File: src/rtl/keypad_entry.sv
`timescale 1ns/1ps
// 4x4 active-low keypad scanner with per-key debounce; accepted hex digits
// shift into a 16-bit entry register (newest digit in [3:0]).
module keypad_entry #(
  parameter int unsigned DEBOUNCE_MS = 20
) (
  input  logic        clk,
  input  logic        rst,
  input  logic        ce1ms,
  input  logic [3:0]  row,
  input  logic        clr,
  output logic [3:0]  col,
  output logic [15:0] dat,
  output logic [3:0]  key_code,
  output logic        key_valid,
  output logic        pressed
);

  typedef enum logic [1:0] {SCAN, DEBOUNCE, ACCEPT, RELEASE} state_t;

  localparam logic [7:0] DB_LIMIT = 8'(DEBOUNCE_MS);

  state_t      state_q, state_d;
  logic [3:0]  sync_q, row_s_q;
  logic [1:0]  col_idx_q, col_idx_d;
  logic [1:0]  row_idx_q, row_idx_d;
  logic [3:0]  col_q, col_d;
  logic [7:0]  cnt_q, cnt_d;
  logic [15:0] dat_q, dat_d;
  logic [3:0]  key_code_q, key_code_d;
  logic        key_valid_q, key_valid_d;
  logic        pressed_q, pressed_d;

  logic [7:0]  cnt_inc;
  logic        cnt_done;
  logic        latched_low;
  logic [1:0]  low_idx;

  always_ff @(posedge clk or negedge rst) begin
    if (!rst) begin
      sync_q  <= '1;
      row_s_q <= '1;
    end else begin
      sync_q  <= row;
      row_s_q <= sync_q;
    end
  end

  // Lowest-indexed low row wins when several are pressed in one column.
  always_comb begin
    low_idx = 2'd3;
    if (!row_s_q[0])      low_idx = 2'd0;
    else if (!row_s_q[1]) low_idx = 2'd1;
    else if (!row_s_q[2]) low_idx = 2'd2;
  end

  assign cnt_inc     = (cnt_q == 8'hFF) ? cnt_q : cnt_q + 8'd1;
  assign cnt_done    = (cnt_inc >= DB_LIMIT);
  assign latched_low = ~row_s_q[row_idx_q];

  always_comb begin
    state_d     = state_q;
    col_idx_d   = col_idx_q;
    row_idx_d   = row_idx_q;
    col_d       = col_q;
    cnt_d       = cnt_q;
    dat_d       = dat_q;
    key_code_d  = key_code_q;
    key_valid_d = 1'b0;
    pressed_d   = 1'b0;

    case (state_q)
      SCAN: begin
        if (ce1ms) begin
          if (row_s_q != 4'hF) begin
            row_idx_d = low_idx;
            cnt_d     = '0;
            state_d   = DEBOUNCE;
          end else begin
            col_idx_d = col_idx_q + 2'd1;
            col_d     = {col_q[2:0], col_q[3]};
          end
        end
      end
      DEBOUNCE: begin
        if (ce1ms) begin
          if (latched_low) begin
            cnt_d = cnt_inc;
            if (cnt_done) state_d = ACCEPT;
          end else begin
            state_d = SCAN;
          end
        end
      end
      ACCEPT: begin
        key_valid_d = 1'b1;
        key_code_d  = {row_idx_q, col_idx_q};
        dat_d       = {dat_q[11:0], row_idx_q, col_idx_q};
        cnt_d       = '0;
        state_d     = RELEASE;
      end
      RELEASE: begin
        // pressed is held low on the exit edge so it falls with the col advance
        pressed_d = 1'b1;
        if (ce1ms) begin
          if (!latched_low) begin
            cnt_d = cnt_inc;
            if (cnt_done) begin
              state_d   = SCAN;
              pressed_d = 1'b0;
              col_idx_d = col_idx_q + 2'd1;
              col_d     = {col_q[2:0], col_q[3]};
            end
          end else begin
            cnt_d = '0;
          end
        end
      end
      default: state_d = SCAN;
    endcase

    if (clr) dat_d = '0;
  end

  always_ff @(posedge clk or negedge rst) begin
    if (!rst) begin
      state_q     <= SCAN;
      col_idx_q   <= '0;
      row_idx_q   <= '0;
      col_q       <= 4'b1110;
      cnt_q       <= '0;
      dat_q       <= '0;
      key_code_q  <= '0;
      key_valid_q <= 1'b0;
      pressed_q   <= 1'b0;
    end else begin
      state_q     <= state_d;
      col_idx_q   <= col_idx_d;
      row_idx_q   <= row_idx_d;
      col_q       <= col_d;
      cnt_q       <= cnt_d;
      dat_q       <= dat_d;
      key_code_q  <= key_code_d;
      key_valid_q <= key_valid_d;
      pressed_q   <= pressed_d;
    end
  end

  assign col       = col_q;
  assign dat       = dat_q;
  assign key_code  = key_code_q;
  assign key_valid = key_valid_q;
  assign pressed   = pressed_q;

endmodule

File: config.mk
export PLATFORM = ihp-sg13g2
export DESIGN_NAME = keypad_entry
export DESIGN_NICKNAME = d
export VERILOG_FILES = /design/src/rtl/keypad_entry.sv
export SDC_FILE = /design/constraint.sdc
export NUM_CORES = 1
export LEC_CHECK = 0
export CAP_MARGIN = 20
export CORE_UTILIZATION = 35
export CTS_BUF_LIST = sg13g2_buf_8
export CTS_CLUSTER_DIAMETER = 60
export CTS_CLUSTER_SIZE = 4
export DETAILED_ROUTE_END_ITERATION = 8
export DONT_BUFFER_PORTS = 1
export SLEW_MARGIN = 15
export SYNTH_ARGS = -nofsm -noshare
export SYNTH_HDL_FRONTEND = slang
export SYNTH_SLANG_ARGS = --single-unit
File: constraint.sdc
create_clock -name clk -period 1.63 [get_ports clk]
set_input_delay 0.326 -clock clk [delete_from_list [all_inputs] [get_ports clk]]
set_output_delay 0.326 -clock clk [all_outputs]
set_load 0.005 [all_outputs]
==> impl_results.md, run 1 <==
* First-pass GRT wire length at 9.50 mm
* Placed Area at 3880 um2
* Synth top area cells: dfrbpq_1 (60%), nand2_1 (8.2%), a21oi_1 (6.5%), o21ai_1 (3.7%), inv_1 (3.2%)
* Max-slew violations at 0
* Clk buf depth at 2
* Vias/cell at 6.38
* Crit path cell chain: and2_1 > o21ai_1 > a221oi_1 > o21ai_1 > mux2_1
* Leakage Power at 431 nW
* Setup slack after placement at 0.301 ns
* Unrepaired setup endpoints after global routing: false
* Final total power at 3.14 mW
* Status: completed
* Max-fanout violation count at 0
* Initial Utilization at 36.5%
* Vias at 1462
* Wire per inst at 25.3 um
* Cell row count at 27
* Startpoint type of the worst setup path: register
* Syn Nets at 230
* Clk root buf: buf_8
* 1st-pass router iterations at 4
* Crit Path Class: reg2reg
* Mapped Area at 3910 um2
* CTS Sinks at 48
* Die W at 141 um
* Synth Register Bits at 48
* Hold Path Class: reg2reg
* Largest net degree at the start of global routing at 49
* Top cell type by total area after synthesis: dfrbpq_1
* Fmax at 753 MHz
* Fillers at 664
* Die area at 19800 um2
* Share of cells above drive strength 1 at 8.30%
* Max-cap viol count at 0
* Cell Pwr Density at 767 nW/um2
* Synth cell types at 31
* # Taps at 0
* Hold Worst Slack at 0.190 ns
* Final instance area at 4100 um2
* VDD IR max at 9900 uV
* Yosys warnings at 1
* Final WS setup at 0.303 ns
* Total GRT Usage at 4.36%
* Util after Layout at 38.2%
* CP required at 1.68 ns
* Fin cells at 229
* Final Cycle Share at 81.4%
* Setup bufs post-CTS at 0
* Io pins at 34
* Final setup viols at 0
* Worst Max-Slew Pin Slew at 0.370 ns
* Number of H-tree levels at 3
* Clock slew at reported path FFs at 0.03 ns
* CTS tree: done
* Critical path's slowest cell: o21ai_1
* Area growth syn-to-layout at 4.64%
* Number of port buffers at 0
* Detail Route Antenna Nets at 0
* Hold-fix buffers at CTS at 0
* Register area share after synthesis at 60.1%
* CP endpoint kind: register
* Placed Cells at 220
* TNS Setup at 0 ns
* Routed wire length at 5.79 mm
* Number of global-route vias before repair at 1488
* Final net count at 239
* Initial antenna violation count at 0
* DRT iter0 DRCs at 49
* Most used cell, CP: o21ai_1
* Crit-path max cell delay at 0.33 ns
* TritonCTS Buffers at 9
* CP Data Arrival Time at 1.38 ns
* Core box area at 10700 um2
* # DRC at 0
* # resized after CTS at 0
* Skew final at 0.00176 ns
* Detailed placer's ending HPWL at 4.26 mm
* Antenna diodes at 0
* Synth top area share at 60.1%
* Grt ovf at 0
* Final hold vios at 0
* CP max FO at 6
* Post-synthesis instance total at 222
* Die Y at 141 um
* Gpl congestion at 0.500
* Syn Area/Cell at 17.6 um2
* Final min period at 1.33 ns
* Relative max-transition margin at 85.3%
* Clk Latency, worst-skew pair at 0.17 ns
==> worst max-delay path, delay by kind of cell, from the launching register on <==
family	cells	cell delay, ns
AO/OA/AOI/OAI	3	0.62
flip-flops	1	0.23
multiplexers	1	0.23
AND/OR/NAND/NOR	1	0.12
==> layer usage <==
metal	track usage, %	routed length (um)	vias up	share of wire, %
Metal2	10.2	2930	641	51
Metal1	-	-	799	-
Metal3	7.47	2790	22	48
Metal4	0	80	0	1.4
Metal5	0	0	-	0
==> cell families (layout without fill, tap and decap cells) <==
| group | count (synthesis) | in the layout | synth area share (%) |
|---|---|---|---|
| DFF | 48 | 48 | 60.1 |
| buffers and inverters | 31 | 38 | 5.15 |
| muxes | 5 | 5 | 2.83 |
| xor gates and xnor gates | 1 | 1 | 0.371 |
| AOI/OAI and AO/OA | 54 | 54 | 13.3 |
| and+or+nand+nor | 83 | 83 | 18.2 |
==> final timing paths <==
| kind | cells past startpoint | startpoint | slack [ns] | endpoint |
|---|---|---|---|---|
| worst max register to register | 5 | cnt_q[0] | 0.30 | col[1] |
| min in group asynchronous | 0 | rst | 0.25 | col[3] |
| worst max-delay path | 5 | cnt_q[0] | 0.30 | col[1] |
| worst min-delay path | 0 | sync_q[3] | 0.19 | row_s_q[3] |
| worst min register to register | 0 | sync_q[3] | 0.19 | row_s_q[3] |
| max in group asynchronous | 0 | rst | 1.33 | dat[9] |
==> where the power goes <==
| part | internal, mW | switching, mW |
|---|---|---|
| Sequential | 1.90 | 0.137 |
| Combinational | 0.189 | 0.243 |
| Clock | 0.405 | 0.268 |
| Total | 2.49 | 0.648 |
==> synth_stat cells <==
master and instances:
nor2b_2 1, a22oi_1 5, a21oi_2 2, or2_1 3, and2_1 4, nor2b_1 2
buf_2 1, nand2b_2 1, mux4_1 1, nand4_1 1, a21o_1 2, dfrbpq_1 48
nand2_2 2, nor3_2 2, nand2_1 44, xnor2_1 1, a21oi_1 28, nand2b_1 2
a221oi_1 1, and3_1 1, or4_1 2, buf_1 5, inv_1 23, buf_8 1
inv_2 1, o21ai_1 16, nor3_1 3, and4_1 1, mux2_1 4, nand3_1 9
nor2_1 5
==> final cells by class <==
| cell class | count | area [um2] | share of cell area (%) |
|---|---|---|---|
| clock buffer | 9 | 212 | 5.18 |
| inverter | 24 | 132 | 3.23 |
| multi-input combinational | 143 | 1360 | 33.2 |
| sequential | 48 | 2350 | 57.4 |
| timing repair buffer | 5 | 38.1 | 0.930 |
==> placed cells by master, fill, tap and decap left out, types with 2 or more instances in the layout <==
cell / n
dfrbpq_1: 48
nand2_1: 44
a21oi_1: 28
inv_1: 23
o21ai_1: 16
nand3_1: 9
buf_8: 9
nor2_1: 5
a22oi_1: 5
and2_1: 4
mux2_1: 4
buf_1: 4
or2_1: 3
nor3_1: 3
nand2_2: 2
or4_1: 2
a21o_1: 2
nor3_2: 2
a21oi_2: 2
nand2b_1: 2
nor2b_1: 2
==> sequential cells by signal, indices dropped and copies added (netlist names) <==
register and cells:
row_idx_q 2, sync_q 4, state_q 2, col 4, key_valid 1, pressed 1
cnt_q 8, col_idx_q 2, key_code 4, row_s_q 4, dat 16
No activity file was read; power rests on OpenSTA's default activity.
==> run 2, diff against run 1 <==
==> constraint.sdc (replaced) <==
create_clock -name clk -period 1.2 [get_ports clk]
set_input_delay 0.24 -clock clk [delete_from_list [all_inputs] [get_ports clk]]
set_output_delay 0.24 -clock clk [all_outputs]
set_load 0.005 [all_outputs]
==> run 2 against run 1 <==
Against the previous run: critical path depth grew 1; combinational power increased by 53%; maximum frequency grew 19%; total power increased by 38%; clock skew increased by 0.0021 ns; non-clock buffer count increased by 12; register-to-register slack worse by 0.22 ns.
==> impl_results.md, run 2 (synthesis results as in run 1) <==
* Startpoint type of the worst setup path: register (unchanged)
* # Taps at 0 (unchanged)
* CTS Sinks at 48 (unchanged)
* Final WS setup at 0.0867 ns (was 0.303 ns)
* Initial Utilization at 36.5% (unchanged)
* Grt ovf at 0 (unchanged)
* Cell Pwr Density at 1030 nW/um2 (was 767 nW/um2)
* Fmax at 898 MHz (was 753 MHz)
* Io pins at 34 (unchanged)
* TritonCTS Buffers at 9 (unchanged)
* Antenna diodes at 0 (unchanged)
* Max reg flops at 16 (unchanged)
* TNS Setup at 0 ns (unchanged)
* Gpl congestion at 0.503 (was 0.500)
* Final Cycle Share at 92.8% (was 81.4%)
* Util after Layout at 39.2% (was 38.2%)
* Largest net degree at the start of global routing at 49 (unchanged)
* Wire per inst at 25.3 um (about the same)
* CP Data Arrival Time at 1.16 ns (was 1.38 ns)
* Final min period at 1.11 ns (was 1.33 ns)
* First-pass GRT wire length at 9.73 mm (was 9.50 mm)
* Die Y at 141 um (unchanged)
* 1st-pass router iterations at 4 (unchanged)
* Setup slack after placement at 0.0156 ns (was 0.301 ns)
* Unrepaired setup endpoints after global routing: true (was false)
* Max-slew violations at 0 (unchanged)
* Total GRT Usage at 4.42% (was 4.36%)
* Area growth syn-to-layout at 7.42% (was 4.64%)
* Leakage Power at 427 nW (was 431 nW)
* Detail Route Antenna Nets at 0 (unchanged)
* CP max FO at 5 (was 6)
* Final net count at 251 (was 239)
* Logic pwr share at 15.2% (was 13.7%)
* Commonest cells after routing, fill and taps aside: dfrbpq_1 (48), nand2_1 (44), a21oi_1 (26) (was dfrbpq_1 (48), nand2_1 (44), a21oi_1 (28))
* Final hold vios at 0 (unchanged)
* Worst Max-Slew Pin Slew at 0.155 ns (was 0.370 ns)
* Hold Path Class: in2reg (was reg2reg)
* Die area at 19800 um2 (unchanged)
* Routed wire length at 6.10 mm (was 5.79 mm)
* Vias/cell at 6.60 (was 6.38)
* Hold Worst Slack at 0.117 ns (was 0.190 ns)
* Fillers at 666 (was 664)
* CP required at 1.25 ns (was 1.68 ns)
* Most common library cell in the layout ignoring fill and taps: dfrbpq_1 (unchanged)
* Detailed placer's ending HPWL at 4.29 mm (was 4.26 mm)
* Clk buf depth at 2 (unchanged)
* CTS tree: done (unchanged)
* Core box area at 10700 um2 (unchanged)
* Placed Cells at 228 (was 220)
* CP endpoint kind: register (unchanged)
* Relative max-transition margin at 93.8% (was 85.3%)
* Max-fanout violation count at 0 (unchanged)
* Crit Path Class: reg2reg (unchanged)
* Clk root buf: buf_8 (unchanged)
* Number of H-tree levels at 3 (unchanged)
* Reg power frac at 63.5% (was 64.8%)
* Status: completed (unchanged)
* Clock power share at 21.2% (was 21.4%)
* Share of cells above drive strength 1 at 9.96% (was 8.30%)
* # DRC at 0 (unchanged)
* DRT iter0 DRCs at 88 (was 49)
* NetSw at 0.916 mW (was 0.648 mW)
* Cell row count at 27 (unchanged)
* Final setup viols at 0 (unchanged)
* Switch share at 21.1% (was 20.6%)
* Initial antenna violation count at 0 (unchanged)
* Skew final at 0.00382 ns (was 0.00176 ns)
* Number of port buffers at 0 (unchanged)
* Vias at 1590 (was 1462)
* Clk Latency, worst-skew pair at 0.17 ns (about the same)
* Fin cells at 241 (was 229)
* Max-cap viol count at 0 (unchanged)
* Die W at 141 um (unchanged)
* Clock slew at reported path FFs at 0.03 ns (about the same)
* VDD IR max at 6960 uV (was 9900 uV)
* Power Internal at 3.42 mW (was 2.49 mW)
* Number of global-route vias before repair at 1623 (was 1488)
==> run 2: path summary, 6_finish.rpt <==
| check | start | end | slack, ns | cells past startpoint |
|---|---|---|---|---|
| worst min register to register | sync_q[3] | row_s_q[3] | 0.19 | 0 |
| max in group asynchronous | rst | cnt_q[4] | 1.00 | 0 |
| worst min-delay path | clr | dat[4] | 0.12 | 1 |
| worst max register to register | row_idx_q[0] | cnt_q[0] | 0.09 | 6 |
| worst max-delay path | row_idx_q[0] | cnt_q[0] | 0.09 | 6 |
| min in group asynchronous | rst | col[3] | 0.17 | 0 |
==> run 2: cell type report <==
type                       count  area [um2]  share of cell area [%]
inverter                      24         132                    3.15
multi-input combinational    143        1370                    32.6
timing repair buffer          17         136                    3.24
clock buffer                   9         212                    5.05
sequential                    48        2350                    55.9
==> run 2: timing repair <==
action,4_1_cts,5_1_grt
setup buffers,0,4
hold buffers,0,0
endpoints found under the setup margin,0,10
resized for setup,0,6
==> run 2: through the flow <==
step | total power, mW | instance area, um2
floorplan | 3.24 | 3910
global placement | 3.38 | 3940
detailed placement | 3.41 | 3940
CTS | 4.34 | 4150
global route | 4.54 | 4200
finish | 4.33 | 4200
==> run 2: worst max-delay path: stages, from the launching register on <==
cell      delay [ns]
dfrbpq_1        0.21
mux4_1          0.31
nor3_2          0.06
nor3_2          0.12
buf_2           0.15
nand3_1         0.09
o21ai_1         0.05
==> run 2: power by group through the flow <==
stage	Clock, mW	Sequential (mW)	Combinational (mW)
2_1_floorplan	0	2.73	0.509
3_3_place_gp	0	2.77	0.609
3_5_place_dp	0	2.78	0.627
4_1_cts	0.952	2.76	0.626
5_1_grt	1.01	2.79	0.739
6_report	0.921	2.75	0.659
==> run 2: per-layer routing <==
layer / global-route usage, % / part of all wire, % / up-vias / wire, um
Metal5: 0 / 0 / - / 0
Metal4: 0.0705 / 2.5 / 0 / 154
Metal3: 7.88 / 50 / 42 / 3030
Metal2: 9.91 / 48 / 729 / 2920
Metal1: - / - / 819 / -
==> run 3, diff against run 2 <==
--- a/config.mk
+++ b/config.mk
@@ -12,6 +12,7 @@
 export CTS_CLUSTER_SIZE = 4
 export DETAILED_ROUTE_END_ITERATION = 8
 export DONT_BUFFER_PORTS = 1
+export REMOVE_ABC_BUFFERS = 1
 export SLEW_MARGIN = 15
 export SYNTH_ARGS = -nofsm -noshare
 export SYNTH_HDL_FRONTEND = slang
==> run 3 against run 2 <==
Against the previous run: sequential power about the same; clock power up 0.5%; critical path depth unchanged; maximum frequency fell by 0.99%; first-iteration DRC count grew 38%; sequential cell count unchanged; critical path type unchanged; largest cell class unchanged; largest power group unchanged.
==> impl_results.md, run 3 (synthesis results as in run 1) <==
* Core box area at 10700 um2 (unchanged)
* Fillers at 667 (was 666)
* Die area at 19800 um2 (unchanged)
* Clock slew at reported path FFs at 0.03 ns (about the same)
* Final instance area at 4220 um2 (was 4200 um2)
* Relative max-transition margin at 93.5% (was 93.8%)
* Startpoint type of the worst setup path: register (unchanged)
* Routed wire length at 6.14 mm (was 6.10 mm)
* Number of H-tree levels at 3 (unchanged)
* Largest net degree at the start of global routing at 49 (unchanged)
* VDD IR max at 7160 uV (was 6960 uV)
* Gpl congestion at 0.467 (was 0.503)
* CTS Sinks at 48 (unchanged)
* # Taps at 0 (unchanged)
* Cell Pwr Density at 1030 nW/um2 (about the same)
* DRT iter0 DRCs at 121 (was 88)
* Leakage Power at 423 nW (was 427 nW)
* Max-fanout violation count at 0 (unchanged)
* Io pins at 34 (unchanged)
* Number of port buffers at 0 (unchanged)
* Hold-fix buffers at CTS at 0 (unchanged)
* Number of global-route vias before repair at 1549 (was 1623)
* Hold path endpoint: sync_q[1] (was dat[4])
* Die W at 141 um (unchanged)
* Wire per inst at 25.1 um (was 25.3 um)
* WL Metal4 at 81 um (was 154 um)
* Total GRT Usage at 4.47% (was 4.42%)
* Vias at 1540 (was 1590)
* CP required at 1.23 ns (was 1.25 ns)
* First-pass GRT wire length at 9.80 mm (was 9.73 mm)
* Final total power at 4.35 mW (was 4.33 mW)
* Die Y at 141 um (unchanged)
* Crit Path Class: reg2reg (unchanged)
* Most common library cell in the layout ignoring fill and taps: dfrbpq_1 (unchanged)
* Final setup viols at 0 (unchanged)
* 1st-pass router iterations at 4 (unchanged)
* Final Cycle Share at 93.7% (was 92.8%)
* Skew final at 0.00362 ns (was 0.00382 ns)
* Final min period at 1.12 ns (was 1.11 ns)
* Hold Path Cell Cnt at 1 (unchanged)
* Seq. cell area at 2350 um2 (unchanged)
* Reg2Reg Setup Slack at 0.08 ns (was 0.09 ns)
* Clk Latency, worst-skew pair at 0.17 ns (about the same)
* CP max FO at 5 (unchanged)
* Hold_sp: row[1] (was clr)
* Worst R2R End: cnt_q[6] (was cnt_q[0])
* CP Data Arrival Time at 1.16 ns (about the same)
* Detailed placer's ending HPWL at 4.29 mm (about the same)
* # DRC at 0 (unchanged)
* Clk root buf: buf_8 (unchanged)
* Area of the multi-input gates at 1370 um2 (about the same)
* TritonCTS Buffers at 9 (unchanged)
* DRT Metal2 WL at 3.25 mm (was 2.92 mm)
* Commonest cells after routing, fill and taps aside: dfrbpq_1 (48), nand2_1 (44), a21oi_1 (27) (was dfrbpq_1 (48), nand2_1 (44), a21oi_1 (26))
* Vias/cell at 6.29 (was 6.60)
* Hold Path Class: in2reg (unchanged)
* Status: completed (unchanged)
* Util after Layout at 39.4% (was 39.2%)
* Final net count at 255 (was 251)
* Detail Route Antenna Nets at 0 (unchanged)
* Clk buf depth at 2 (unchanged)
* Final hold vios at 0 (unchanged)
* Worst Max-Slew Pin Slew at 0.162 ns (was 0.155 ns)
* Max-cap viol count at 0 (unchanged)
* TNS Setup at 0 ns (unchanged)
* Cell row count at 27 (unchanged)
* Max-slew violations at 0 (unchanged)
* WL Metal3 at 2.80 mm (was 3.03 mm)
* Share of cells above drive strength 1 at 9.39% (was 9.96%)
* Area growth syn-to-layout at 7.88% (was 7.42%)
* Antenna diodes at 0 (unchanged)
* CP endpoint kind: register (unchanged)
* Max reg flops at 16 (unchanged)
* Initial Utilization at 36.5% (unchanged)
* Placed Area at 3940 um2 (unchanged)
* Grt ovf at 0 (unchanged)
* Fmax at 889 MHz (was 898 MHz)
* R2r startpoint: row_idx_q[0] (unchanged)
* Initial antenna violation count at 0 (unchanged)
* CTS tree: done (unchanged)
* FF-to-FF path depth at 6 (unchanged)
-- run 3: cell count changes in the layout (fill, tap and decap cells not counted), sizes merged --
cell / previous run / this run
buf: 26 / 30
-- run 3: layer usage --
metal   up-vias  track usage [%]  share of wire [%]
Metal2      695             11.1                 53
Metal5        -                0                  0
Metal4        0                0                1.3
Metal1      828                -                  -
Metal3       17             7.22                 46
-- run 3: what timing repair did --
item                       4_1_cts  5_1_grt
gates resized for setup          1        2
setup buffers                    0        8
pin swaps                        0        2
gates cloned                     0        0
setup endpoints to repair        2       12
-- run 3: through the flow --
| step | cells | setup slack, ns | hold slack [ns] |
|---|---|---|---|
| 2_1_floorplan | 215 | -0.289 | 0.184 |
| 3_3_place_gp | 228 | 0.0573 | 0.185 |
| 3_5_place_dp | 228 | 0.00663 | 0.184 |
| 4_1_cts | 237 | 0.0303 | 0.103 |
| 5_1_grt | 245 | -0.00359 | 0.0938 |
| 6_report | 245 | 0.0756 | 0.113 |
-- run 3: layout make-up --
class / count / area share [%]
flip-flops and latches: 48 / 55.7
repair buffers: 21 / 3.78
clock buffers: 9 / 5.03
inverters: 24 / 3.14
multi-input cells: 143 / 32.4
-- run 3: critical path: stages (launching register included) --
cell and delay [ns]:
dfrbpq_1 0.21, mux4_1 0.29, nor3_2 0.06, nor3_2 0.14, buf_1 0.12, a21oi_1 0.07
nor3_1 0.10
-- run 3: how the worst max path moves through the flow --
stage,startpoint,end,slack (ns),cells after the start
floorplan,state_q[0],cnt_q[6],-0.29,7
global placement,row_idx_q[0],cnt_q[4],0.06,6
detailed placement,row_idx_q[0],cnt_q[2],0.007,6
CTS,row_idx_q[0],cnt_q[0],0.03,6
global route,row_idx_q[0],cnt_q[7],-0.004,6
finish,row_idx_q[0],cnt_q[6],0.08,6
-- run 3: report_power, final --
group	internal [mW]	switching, mW
Clock	0.550	0.375
Sequential	2.58	0.184
Combinational	0.297	0.364
Total	3.43	0.923
